`config.mk`:
```
export PLATFORM = ihp-sg13g2
export DESIGN_NAME = instruction_fetch_stage
export DESIGN_NICKNAME = d
export VERILOG_FILES = /design/src/rtl/instruction_fetch_stage.sv
export SDC_FILE = /design/constraint.sdc
export NUM_CORES = 1
export LEC_CHECK = 0
export ABC_AREA = 1
export BUFFER_PORTS_ARGS = -buffer_cell sg13g2_buf_4
export CAP_MARGIN = 20
export CORE_MARGIN = 20
export CORE_UTILIZATION = 57
export CTS_BUF_LIST = sg13g2_buf_4 sg13g2_buf_8 sg13g2_buf_16
export DETAILED_ROUTE_END_ITERATION = 16
export GPL_ROUTABILITY_DRIVEN = 0
export PLACE_DENSITY = 0.86
export SYNTH_ARGS = -nofsm -noshare
export SYNTH_HDL_FRONTEND = slang
export SYNTH_SLANG_ARGS = --single-unit
```
`constraint.sdc`:
```
create_clock -name Clk -period 3.1 [get_ports Clk]
set_input_delay 0.31 -clock Clk [delete_from_list [all_inputs] [get_ports Clk]]
set_output_delay 0.31 -clock Clk [all_outputs]
set_load 0.05 [all_outputs]
```
`src/rtl/instruction_fetch_stage.sv`:
```
// Instruction fetch stage: owns the PC, fetches from a variable-latency instruction memory,
// delivers one instruction per cycle through a registered slot with a one-entry skid buffer,
// and applies branch/jump/jump-register redirects. Define IF_PERF_CNT_EN to add fetch/squash counters.
module instruction_fetch_stage #(
    parameter logic [31:0] RESET_PC = 32'h0000_0000,
    parameter logic [31:0] NOP_WORD = 32'h0000_0000
) (
    input  logic        Clk,
    input  logic        Reset,
    input  logic        Stall,
    input  logic        BranchTaken,
    input  logic [31:0] BranchOffset,
    input  logic        Jump,
    input  logic        JumpSel,
    input  logic [25:0] JumpTarget,
    input  logic [31:0] JumpRegAddr,
    output logic        IMemReq,
    output logic [31:0] IMemAddr,
    input  logic        IMemReady,
    input  logic [31:0] IMemRData,
    output logic [31:0] Instruction,
    output logic [31:0] NextInstruct,
    output logic [31:0] PCOut,
    output logic        InstrValid
`ifdef IF_PERF_CNT_EN
    ,
    output logic [31:0] FetchCount,
    output logic [31:0] SquashCount
`endif
);

    typedef enum logic [1:0] {
        ST_FETCH = 2'd0,
        ST_HOLD  = 2'd1,
        ST_KILL  = 2'd2
    } state_e;

    state_e      state_q, state_d;
    logic        started_q;
    logic [31:0] pc_q, pc_d;
    logic [31:0] tgt_q, tgt_d;
    logic [31:0] out_instr_q, out_instr_d;
    logic [31:0] out_pc_q, out_pc_d;
    logic [31:0] out_npc_q, out_npc_d;
    logic        out_valid_q, out_valid_d;
    logic [31:0] skid_instr_q, skid_instr_d;
    logic [31:0] skid_pc_q, skid_pc_d;
    logic        skid_valid_q, skid_valid_d;

    logic        req;
    logic        resp;
    logic        consume;
    logic        redirect;
    logic [31:0] target;
    logic [31:0] pc_plus4;
    logic [1:0]  squash_inc;

    // started_q holds off the first request until the cycle after reset is released.
    assign req      = started_q && (state_q != ST_HOLD);
    assign resp     = req && IMemReady;
    assign consume  = out_valid_q && !Stall;
    assign redirect = consume && (Jump || BranchTaken);
    assign pc_plus4 = pc_q + 32'd4;

    always_comb begin
        target = out_npc_q + {BranchOffset[29:0], 2'b00};
        if (Jump) begin
            if (JumpSel) begin
                target = {JumpRegAddr[31:2], 2'b00};
            end else begin
                target = {out_npc_q[31:28], JumpTarget, 2'b00};
            end
        end
    end

    always_comb begin
        state_d      = state_q;
        pc_d         = pc_q;
        tgt_d        = tgt_q;
        out_instr_d  = out_instr_q;
        out_pc_d     = out_pc_q;
        out_npc_d    = out_npc_q;
        out_valid_d  = out_valid_q;
        skid_instr_d = skid_instr_q;
        skid_pc_d    = skid_pc_q;
        skid_valid_d = skid_valid_q;
        squash_inc   = 2'd0;

        if (redirect) begin
            out_valid_d  = 1'b0;
            skid_valid_d = 1'b0;
            squash_inc   = {1'b0, skid_valid_q} + {1'b0, resp};
            // An unanswered request must still complete at its original address.
            if (req && !IMemReady) begin
                state_d = ST_KILL;
                tgt_d   = target;
            end else begin
                state_d = ST_FETCH;
                pc_d    = target;
            end
        end else begin
            case (state_q)
                ST_FETCH: begin
                    if (resp) begin
                        pc_d = pc_plus4;
                        if (!out_valid_q || consume) begin
                            out_instr_d = IMemRData;
                            out_pc_d    = pc_q;
                            out_npc_d   = pc_plus4;
                            out_valid_d = 1'b1;
                        end else begin
                            skid_instr_d = IMemRData;
                            skid_pc_d    = pc_q;
                            skid_valid_d = 1'b1;
                            state_d      = ST_HOLD;
                        end
                    end else if (consume) begin
                        out_valid_d = 1'b0;
                    end
                end
                ST_HOLD: begin
                    if (consume) begin
                        out_instr_d  = skid_instr_q;
                        out_pc_d     = skid_pc_q;
                        out_npc_d    = skid_pc_q + 32'd4;
                        out_valid_d  = 1'b1;
                        skid_valid_d = 1'b0;
                        state_d      = ST_FETCH;
                    end
                end
                ST_KILL: begin
                    if (consume) begin
                        out_valid_d = 1'b0;
                    end
                    if (resp) begin
                        squash_inc = 2'd1;
                        pc_d       = tgt_q;
                        state_d    = ST_FETCH;
                    end
                end
                default: begin
                    state_d = ST_FETCH;
                end
            endcase
        end
    end

    always_ff @(posedge Clk or negedge Reset) begin
        if (!Reset) begin
            state_q      <= ST_FETCH;
            started_q    <= 1'b0;
            pc_q         <= RESET_PC;
            tgt_q        <= RESET_PC;
            out_instr_q  <= NOP_WORD;
            out_pc_q     <= 32'd0;
            out_npc_q    <= 32'd0;
            out_valid_q  <= 1'b0;
            skid_instr_q <= NOP_WORD;
            skid_pc_q    <= 32'd0;
            skid_valid_q <= 1'b0;
        end else begin
            state_q      <= state_d;
            started_q    <= 1'b1;
            pc_q         <= pc_d;
            tgt_q        <= tgt_d;
            out_instr_q  <= out_instr_d;
            out_pc_q     <= out_pc_d;
            out_npc_q    <= out_npc_d;
            out_valid_q  <= out_valid_d;
            skid_instr_q <= skid_instr_d;
            skid_pc_q    <= skid_pc_d;
            skid_valid_q <= skid_valid_d;
        end
    end

    assign IMemReq      = req;
    assign IMemAddr     = pc_q;
    assign Instruction  = out_valid_q ? out_instr_q : NOP_WORD;
    assign NextInstruct = out_npc_q;
    assign PCOut        = out_pc_q;
    assign InstrValid   = out_valid_q;

`ifdef IF_PERF_CNT_EN
    logic [31:0] fetch_cnt_q;
    logic [31:0] squash_cnt_q;

    always_ff @(posedge Clk or negedge Reset) begin
        if (!Reset) begin
            fetch_cnt_q  <= 32'd0;
            squash_cnt_q <= 32'd0;
        end else begin
            fetch_cnt_q  <= fetch_cnt_q + {31'd0, consume};
            squash_cnt_q <= squash_cnt_q + {30'd0, squash_inc};
        end
    end

    assign FetchCount  = fetch_cnt_q;
    assign SquashCount = squash_cnt_q;

    logic unused_bits;
    assign unused_bits = ^{BranchOffset[31:30], JumpRegAddr[1:0]};
`else
    logic unused_bits;
    assign unused_bits = ^{BranchOffset[31:30], JumpRegAddr[1:0], squash_inc};
`endif

endmodule

```
==> results of run 1 <==
## per-stage QoR
stage	cells	util [%]
floorplan	1732	-
global placement	2063	68.5
detailed placement	2063	68.5
CTS	2105	72.7
global route	2150	73.6
finish	2150	73.6
## final cells by class
type / count / area [um2]
Timing Repair Buffer: 473 / 5280
Fill cell: 1831 / 10700
Inverter: 233 / 1280
Multi-Input combinational cell: 1175 / 10600
Clock buffer: 42 / 1710
Tie cell: 1 / 7.26
Sequential cell: 226 / 11100
## routing by layer
metal   share of wire (%)  vias up  track usage, %
Metal5                  0        -               0
Metal1                  -     6621               -
Metal3                 43      434            18.5
Metal4                4.8        0           0.253
Metal2                 53     5906            31.3
## sequential cells by signal, summed over array words and instances (netlist names)
signal        cells
IMemAddr         32
PCOut            32
out_instr_q      32
skid_instr_q     32
skid_pc_q        32
tgt_q            32
NextInstruct     30
state_q           2
InstrValid        1
started_q         1
## Yosys cell counts, drive strengths merged
cell type  number
buf            97
a221oi          3
and2            4
nor2b           6
o21ai         286
nand4           1
nor3            8
tiehi           1
xnor2          31
mux2           28
nand2         375
nand3b          4
nand3          53
dfrbpq        226
nand2b         18
a22oi          29
xor2           13
nor4            1
a21o            8
inv           233
nor2          148
a21oi         159
## final timing paths
| path | cells past startpoint | start | end |
|---|---|---|---|
| max in group asynchronous | 5 | Reset | skid_instr_q[27]$_DFFE_PN0P_ |
| worst min-delay path | 3 | IMemRData[2] | skid_instr_q[2]$_DFFE_PN0P_ |
| min in group asynchronous | 1 | Reset | NextInstruct[27]$_DFFE_PN0P_ |
| worst max register to register | 38 | skid_pc_q[2]$_DFFE_PN0P_ | NextInstruct[31]$_DFFE_PN0P_ |
| worst max-delay path | 38 | skid_pc_q[2]$_DFFE_PN0P_ | NextInstruct[31]$_DFFE_PN0P_ |
| worst min register to register | 2 | out_instr_q[18]$_DFFE_PN0P_ | out_instr_q[18]$_DFFE_PN0P_ |
## worst min-delay path, delay by kind of cell
family | cells | cell delay, ns
simple gates | 1 | 0.06
buf+inv | 1 | 0.06
compound gates | 1 | 0.03
## kinds of logic after synthesis
kind of cell | share of synthesized area (%)
AOI/OAI and AO/OA | 19.0
xor gates and xnor gates | 2.70
buffers and inverters | 8.45
DFF | 46.9
muxes | 2.15
other | 0.0307
and+or+nand+nor | 20.8
## where the power goes
group	internal (mW)	total (mW)	switching (mW)
logic	2.06	5.84	3.78
clock network	1.76	2.64	0.881
registers	5.80	6.41	0.609
## cells in the final DEF (no fill, tap or decap), drive strengths merged
master,instances
nand3b,4
a21o,8
nor3,8
xor2,13
a221oi,3
tiehi,1
nand2,375
dfrbpq,226
nor4,1
o21ai,286
nor2,148
nand2b,18
mux2,28
a22oi,29
buf,515
nand3,53
a21oi,159
inv,233
nand4,1
nor2b,6
and2,4
xnor2,31
## timing repair
action,CTS,global route
gates resized for setup,0,18
endpoints found under the setup margin,0,20
setup buffers,0,45
==> impl_metrics.ini, run 1 <==
[outcome]
status = completed

[floorplan]
initial_core_util_pct = 58.1
die_y_um = 244
die_area_um2 = 59300
die_x_um = 244
core_region_area_um2 = 40700
num_io_pins = 259
rows = 53
taps = 0

[place]
place_ws_ns = -0.0810
postPlaceCellArea_um2 = 27900
place_hpwl_um = 44600
port_buffers = 254

[grt]
grt_pass1_wl_um = 84900
antenna_found_initial = 0
grt_pass1_vias = 12500
gr-usage-all-layers_pct = 12.2
grt.overflow.total = 0
grt_max_degree = 9

[clock_network]
worstSkewPairLatency_ns = 0.29
clk_pin_slew_ns = 0.02
htree_num_levels = 3
cts_buffer_depth = 3
hold_buffers = 0
cts_tree = done
clockRootBuffer = buf_8
cts-buffers-inserted = 38
cts.sinks = 226

[flow_run]
maxCapViolCount = 0

[timing]
setup_ws_ns = 0.154
drv_fanout = 0
slew_violations = 0
fin_crit_sh_pct = 95.0
skew_ns = 0.00647
slew_headroom_pct = 74.5
whs_ns = 0.205
fin_setup_tns_ns = 0
max_slew.worst_pin.slew_ns = 0.640
fmax_mhz = 339
setup_violations = 0
period_minus_slack_ns = 2.95
finalHoldViolations = 0

[power]
cellPowerDensity_nw_per_um2 = 497
power_mw = 14.9
ir_drop_uv = 6580
leakagePower_nw = 905

[critical_path]
crit_path_max_fanout = 4
path_buf_inv = 7
crit_family = simple AND/OR/NAND/NOR gates
cp.arrival_ns = 3.10
worst-r2r-setup-slack_ns = 0.15
cpMaxStageDelayCell = dfrbpq_2
critPathKind = flop to flop
crit_path_frequent_cell = nor2_2
required_ns = 3.25
startpoint_type = flop
cpPeakStageDelay_ns = 0.20
cp-end-kind = flop

[detailed_routing]
routed-wl-metal3_um = 23800
routed-via-count = 13000
antenna_left = 0
metal4WireLength_um = 2710
drtIter0Drc = 712
viasPerCell = 6.03
metal2Wirelength_um = 29500
drt-total-wl_um = 56000
first_pass_iters = 4
avgRoutedWirePerCell_um = 26.0
drc = 0

[logic_synthesis]
synth_seq_cells = 226
avgSynthCellArea_um2 = 13.6
synthCells = 1732
yosysWarnings = 1
synthesis.area_um2 = 23600
yosysTopAreaCellShare_pct = 46.9
yosysSeqAreaShare_pct = 46.9
synth_area_leader_cell = dfrbpq_1
syn_nets = 1861
synth_cell_types = 29
yosys-top-cells-area = dfrbpq_1, o21ai_1, nand2_1

[final_layout]
final_layout_size_suffix_gt1_share_pct = 17.9
antennaDiodeCount = 0
area_growth_pct = 26.7
layout.nets = 2277
final_cell_area_um2 = 29900

[worst_hold_path]
hp-class = input port to flop
No activity file was read; power rests on OpenSTA's default activity.
==> run 2, diff against run 1 <==
--- a/config.mk
+++ b/config.mk
@@ -8,7 +8,6 @@
 export ABC_AREA = 1
 export BUFFER_PORTS_ARGS = -buffer_cell sg13g2_buf_4
 export CAP_MARGIN = 20
-export CORE_MARGIN = 20
 export CORE_UTILIZATION = 57
 export CTS_BUF_LIST = sg13g2_buf_4 sg13g2_buf_8 sg13g2_buf_16
 export DETAILED_ROUTE_END_ITERATION = 16
==> run 2 against run 1 <==
Clock skew about the same. Sequential power barely moved. Setup slack improved by 0.011 ns. Final cell count unchanged. Sequential share of layout area about the same. Highest routed layer is now Metal5. Register-to-register slack about the same. Fmax grew 0.37%. Clock-buffer cell count stayed put. Routed wire length shrank 3.2%. Design area barely moved.
==> impl_metrics.ini, run 2 (synthesis results as in run 1) <==
[power]
p_sw_share_pct = 35.3
power_mw = 14.8
seq_power_share_pct = 43.1
cellPowerDensity_nw_per_um2 = 496
combPwrFrac_pct = 39.2
ir_drop_uv = 8730
p_int_mw = 9.61
leakagePower_nw = 903
switchingPower_mw = 5.23
pwr-share-clk_pct = 17.7

[floorplan]
initial_core_util_pct = 58.1
die_x_um = 239
rows = 53
core_region_area_um2 = 40700
taps = 0
num_io_pins = 259
die_area_um2 = 56900
die_y_um = 239

[detailed_routing]
drtIter0Drc = 956
first_pass_iters = 8
drt-total-wl_um = 54200
routed-via-count = 13000
antenna_left = 0
avgRoutedWirePerCell_um = 25.2
viasPerCell = 6.03
drc = 0

[timing]
max_slew.worst_pin.slew_ns = 0.514
setup_violations = 0
skew_ns = 0.00665
fmax_mhz = 341
rsz0062_at_grt = yes
whs_ns = 0.199
period_minus_slack_ns = 2.93
slew_headroom_pct = 79.5
finalHoldViolations = 0
fin_crit_sh_pct = 94.7
slew_violations = 0
drv_fanout = 0

[worst_hold_path]
hp-class = input port to flop

[grt]
gr-usage-all-layers_pct = 12.2
grt.overflow.total = 0
grt_pass1_wl_um = 83800
grt_max_degree = 9
grt_pass1_vias = 12500
antenna_found_initial = 0

[clock_network]
cts-buffers-inserted = 38
worstSkewPairLatency_ns = 0.29
clk_pin_slew_ns = 0.03
cts_buffer_depth = 3
clockRootBuffer = buf_8
cts.sinks = 226
htree_num_levels = 3
cts_tree = done

[critical_path]
crit_path_max_fanout = 3
cpPeakStageDelay_ns = 0.20
startpoint_type = flop
crit_path_frequent_cell = nor2_2
cp.arrival_ns = 3.10
cpMaxStageDelayCell = dfrbpq_2
required_ns = 3.26
cp-end-kind = flop
critPathKind = flop to flop

[place]
postPlaceCellArea_um2 = 27900
post-place-cells = 2061
place_hpwl_um = 43400
port_buffers = 254

[final_layout]
final_cell_mix = nand2_1, o21ai_1, buf_4, inv_1, dfrbpq_1
utilization_pct = 73.6
final_cell_area_um2 = 29900
multi_input_comb_area_um2 = 10600
fillerInstances = 1839
final_layout_size_suffix_gt1_share_pct = 17.5
instances_no_fill = 2150
area_growth_pct = 26.6
mostFrequentLayoutCell = nand2_1
antennaDiodeCount = 0
layout.nets = 2277
seq_area_um2 = 11100

[flow_run]
maxCapViolCount = 0

[outcome]
status = completed
==> run 2: cell types whose count changed in the layout (fill, tap and decap cells not counted) <==
| cell | delta |
|---|---|
| inv_2 | +1 |
| dfrbpq_1 | +2 |
| nand2_1 | +8 |
| dfrbpq_2 | -2 |
| nand2_2 | -8 |
| buf_1 | -1 |
| buf_2 | +1 |
| inv_1 | -1 |
==> run 2: final timing paths <==
check / from / endpoint / slack [ns] / cells after the start
max: skid_pc_q[2]$_DFFE_PN0P_ / NextInstruct[31]$_DFFE_PN0P_ / 0.17 / 38
min: IMemRData[1] / skid_instr_q[1]$_DFFE_PN0P_ / 0.20 / 3
max reg2reg: skid_pc_q[2]$_DFFE_PN0P_ / NextInstruct[31]$_DFFE_PN0P_ / 0.17 / 38
min reg2reg: out_instr_q[18]$_DFFE_PN0P_ / out_instr_q[18]$_DFFE_PN0P_ / 0.29 / 2
max in group asynchronous: Reset / PCOut[6]$_DFFE_PN0P_ / 1.90 / 5
min in group asynchronous: Reset / PCOut[23]$_DFFE_PN0P_ / 0.22 / 1
==> run 2: power by group through the flow <==
stage / registers, mW / logic (mW) / clock network, mW
3_5_place_dp: 6.41 / 5.71 / 0
6_report: 6.40 / 5.81 / 2.63
5_1_grt: 6.51 / 6.35 / 2.74
4_1_cts: 6.40 / 5.75 / 2.63
3_3_place_gp: 6.38 / 5.54 / 0
2_1_floorplan: 7.08 / 3.00 / 0
==> run 2: metrics by stage <==
step	setup slack, ns	TNS [ns]
after global placement	0.180	0
final	0.165	0
after detailed placement	0.0881	0
after floorplan	0.253	0
after CTS	0.149	0
after global routing	-0.0991	-0.370
==> run 2: area by class of cell <==
class / instances / share of cell area [%]
tie cells: 1 / 0.0243
repair buffers: 473 / 17.6
inverters: 233 / 4.30
multi-input cells: 1175 / 35.3
flip-flops and latches: 226 / 37.0
clock buffers: 42 / 5.71
==> run 2: metal layers <==
metal	routed length [um]	global-route usage (%)	vias to the layer above
Metal3	23000	18.5	447
Metal5	218	0.151	-
Metal2	28300	31.4	5897
Metal1	-	-	6601
Metal4	2600	0.207	16
==> run 2: what timing repair did <==
action / CTS / global route
gates resized for setup: 0 / 9
setup buffers: 0 / 47
hold buffers: 0 / 0
setup endpoints to repair: 0 / 10
==> run 2: critical path: cells and delay by family (launching register included) <==
family	cells	cell delay, ns
flip-flops	1	0.20
buffers and inverters	7	0.32
XOR/XNOR	1	0.10
AND/OR/NAND/NOR	28	2.05
AO/OA/AOI/OAI	2	0.14
==> run 3, diff against run 2 <==
--- a/config.mk
+++ b/config.mk
@@ -8,11 +8,11 @@
 export ABC_AREA = 1
 export BUFFER_PORTS_ARGS = -buffer_cell sg13g2_buf_4
 export CAP_MARGIN = 20
-export CORE_UTILIZATION = 57
+export CORE_UTILIZATION = 61
 export CTS_BUF_LIST = sg13g2_buf_4 sg13g2_buf_8 sg13g2_buf_16
 export DETAILED_ROUTE_END_ITERATION = 16
 export GPL_ROUTABILITY_DRIVEN = 0
-export PLACE_DENSITY = 0.86
+export PLACE_DENSITY = 0.91
 export SYNTH_ARGS = -nofsm -noshare
 export SYNTH_HDL_FRONTEND = slang
 export SYNTH_SLANG_ARGS = --single-unit
==> constraint.sdc (replaced) <==
create_clock -name Clk -period 3.4 [get_ports Clk]
set_input_delay 0.34 -clock Clk [delete_from_list [all_inputs] [get_ports Clk]]
set_output_delay 0.34 -clock Clk [all_outputs]
set_load 0.05 [all_outputs]
==> run 3 against run 2 <==
Clock power fell by 8.7%. Power fell by 8.6%. Routed wire length rose by 1.8%. Combinational power fell by 8.6%. Worst hold slack improved by 0.034 ns. Non-clock buffer count fell by 52. Critical path depth did not move. First-iteration DRC count fell by 6.9%. Flip-flop and latch count did not move. Fmax fell by 5.4%.
==> impl_metrics.ini, run 3 (synthesis results as in run 1) <==
[critical_path]
path_buf_inv = 7
startpoint_type = flop
critPathKind = flop to flop
crit_start = skid_pc_q[2]$_DFFE_PN0P_
cp-end-kind = flop
crit_family = simple AND/OR/NAND/NOR gates
cpMaxStageDelayCell = dfrbpq_1
required_ns = 3.56
worstReg2RegStart = skid_pc_q[2]$_DFFE_PN0P_
crit_path_frequent_cell = nor2_2
crit_path_max_fanout = 4
cp.arrival_ns = 3.26
cpPeakStageDelay_ns = 0.22

[detailed_routing]
drtIter0Drc = 890
drt-total-wl_um = 55100
metal4WireLength_um = 3030
antenna_left = 0
first_pass_iters = 5
metal2Wirelength_um = 28900
avgRoutedWirePerCell_um = 26.3
viasPerCell = 6.23
drc = 0
routed-via-count = 13100
routed-wl-metal3_um = 23200

[clock_network]
cts.sinks = 226
cts_tree = done
cts-resized-gates = 0
clockRootBuffer = buf_8
hold_buffers = 0
cts_buffer_depth = 3
cts-buffers-inserted = 38
worstSkewPairLatency_ns = 0.29
cts_setup_buffers = 0
clk_pin_slew_ns = 0.03
htree_num_levels = 3

[timing]
slew_violations = 0
finalHoldViolations = 0
period_minus_slack_ns = 3.10
setup_violations = 0
whs_ns = 0.232
fin_crit_sh_pct = 91.2
slew_headroom_pct = 80.9
max_slew.worst_pin.slew_ns = 0.480
fmax_mhz = 322
skew_ns = 0.00683
fin_setup_tns_ns = 0
drv_fanout = 0
rsz0062_at_grt = no

[place]
place_hpwl_um = 44000
port_buffers = 254

[final_layout]
layout.nets = 2225
antennaDiodeCount = 0
area_growth_pct = 25.0
fillerInstances = 1610
final_layout_size_suffix_gt1_share_pct = 17.6
mostFrequentLayoutCell = nand2_1
final_cell_mix = nand2_1, o21ai_1, buf_4, dfrbpq_1, inv_1
utilization_pct = 78.1

[grt]
grt.overflow.total = 0
grt_pass1_wl_um = 85800
metal2_usage_pct = 34.6
metal4_usage_pct = 0.446
grt_use_metal3_pct = 19.8
grt_max_degree = 9
gr-usage-all-layers_pct = 13.3
antenna_found_initial = 0
grt_pass1_vias = 12500
top_usage_layer = Metal2

[flow_run]
maxCapViolCount = 0

[power]
p_int_mw = 8.74
switchingPower_mw = 4.82
combPwrFrac_pct = 39.2
p_sw_share_pct = 35.5
pwr-share-clk_pct = 17.7
cellPowerDensity_nw_per_um2 = 459
ir_drop_uv = 8330
leakagePower_nw = 750
seq_power_share_pct = 43.1

[floorplan]
num_io_pins = 259
initial_core_util_pct = 62.4
die_y_um = 232
core_region_area_um2 = 37800
rows = 51
die_x_um = 232
taps = 0
die_area_um2 = 53700

[worst_hold_path]
hp-class = input port to flop
hold_start = IMemRData[27]

[outcome]
status = completed
==> run 3: changes by cell type in the layout (fill, tap and decap cells not counted) <==
cell | previous run | this run
inv_1 | 223 | 226
buf_8 | 9 | 10
dfrbpq_2 | 6 | 0
inv_2 | 10 | 7
dfrbpq_1 | 220 | 226
buf_1 | 217 | 164
==> run 3: worst paths after layout <==
kind	end	slack (ns)	depth (start not counted)
setup / recovery	NextInstruct[31]$_DFFE_PN0P_	0.30	38
hold / removal	skid_instr_q[27]$_DFFE_PN0P_	0.23	3
setup reg to reg	NextInstruct[31]$_DFFE_PN0P_	0.30	38
hold reg to reg	out_instr_q[6]$_DFFE_PN0P_	0.29	2
max in group asynchronous	skid_instr_q[26]$_DFFE_PN0P_	2.06	5
min in group asynchronous	NextInstruct[18]$_DFFE_PN0P_	0.28	1
==> run 3: per-layer routing <==
metal | up-vias | share of wire [%]
Metal1 | 6515 | -
Metal2 | 6073 | 52
Metal3 | 477 | 42
Metal4 | 2 | 5.5
Metal5 | - | 0.0036
==> run 3: stage by stage <==
step | worst slack, ns | total power, mW | std cells | instance area [um2]
CTS | 0.353 | 13.5 | 2098 | 29500
finish | 0.298 | 13.6 | 2098 | 29500
global placement | 0.405 | 10.9 | 2056 | 27800
detailed placement | 0.322 | 11.1 | 2056 | 27800
global route | 0.00716 | 14.2 | 2098 | 29500
floorplan | 0.553 | 9.19 | 1732 | 23600
==> run 3: area by class of cell <==
class / instances / area, um2 / share of cell area, %
multi-input cells: 1175 / 10600 / 35.7
clock buffers: 42 / 1710 / 5.79
tie cells: 1 / 7.26 / 0.0246
flip-flops and latches: 226 / 11100 / 37.5
inverters: 233 / 1280 / 4.34
repair buffers: 421 / 4920 / 16.7
==> run 3: worst register-to-register path: cells and delay by family, from the launching register on <==
| family | cells | stage delay, ns |
|---|---|---|
| DFF | 1 | 0.22 |
| AOI/OAI and AO/OA | 2 | 0.15 |
| and+or+nand+nor | 28 | 2.17 |
| xor gates and xnor gates | 1 | 0.11 |
| buffers and inverters | 7 | 0.34 |
==> run 3: power by group through the flow <==
stage | combinational [mW] | sequential, mW | clock (mW)
floorplan | 2.73 | 6.45 | 0
global placement | 5.03 | 5.82 | 0
detailed placement | 5.23 | 5.85 | 0
CTS | 5.28 | 5.85 | 2.41
global route | 5.77 | 5.94 | 2.50
finish | 5.31 | 5.85 | 2.40
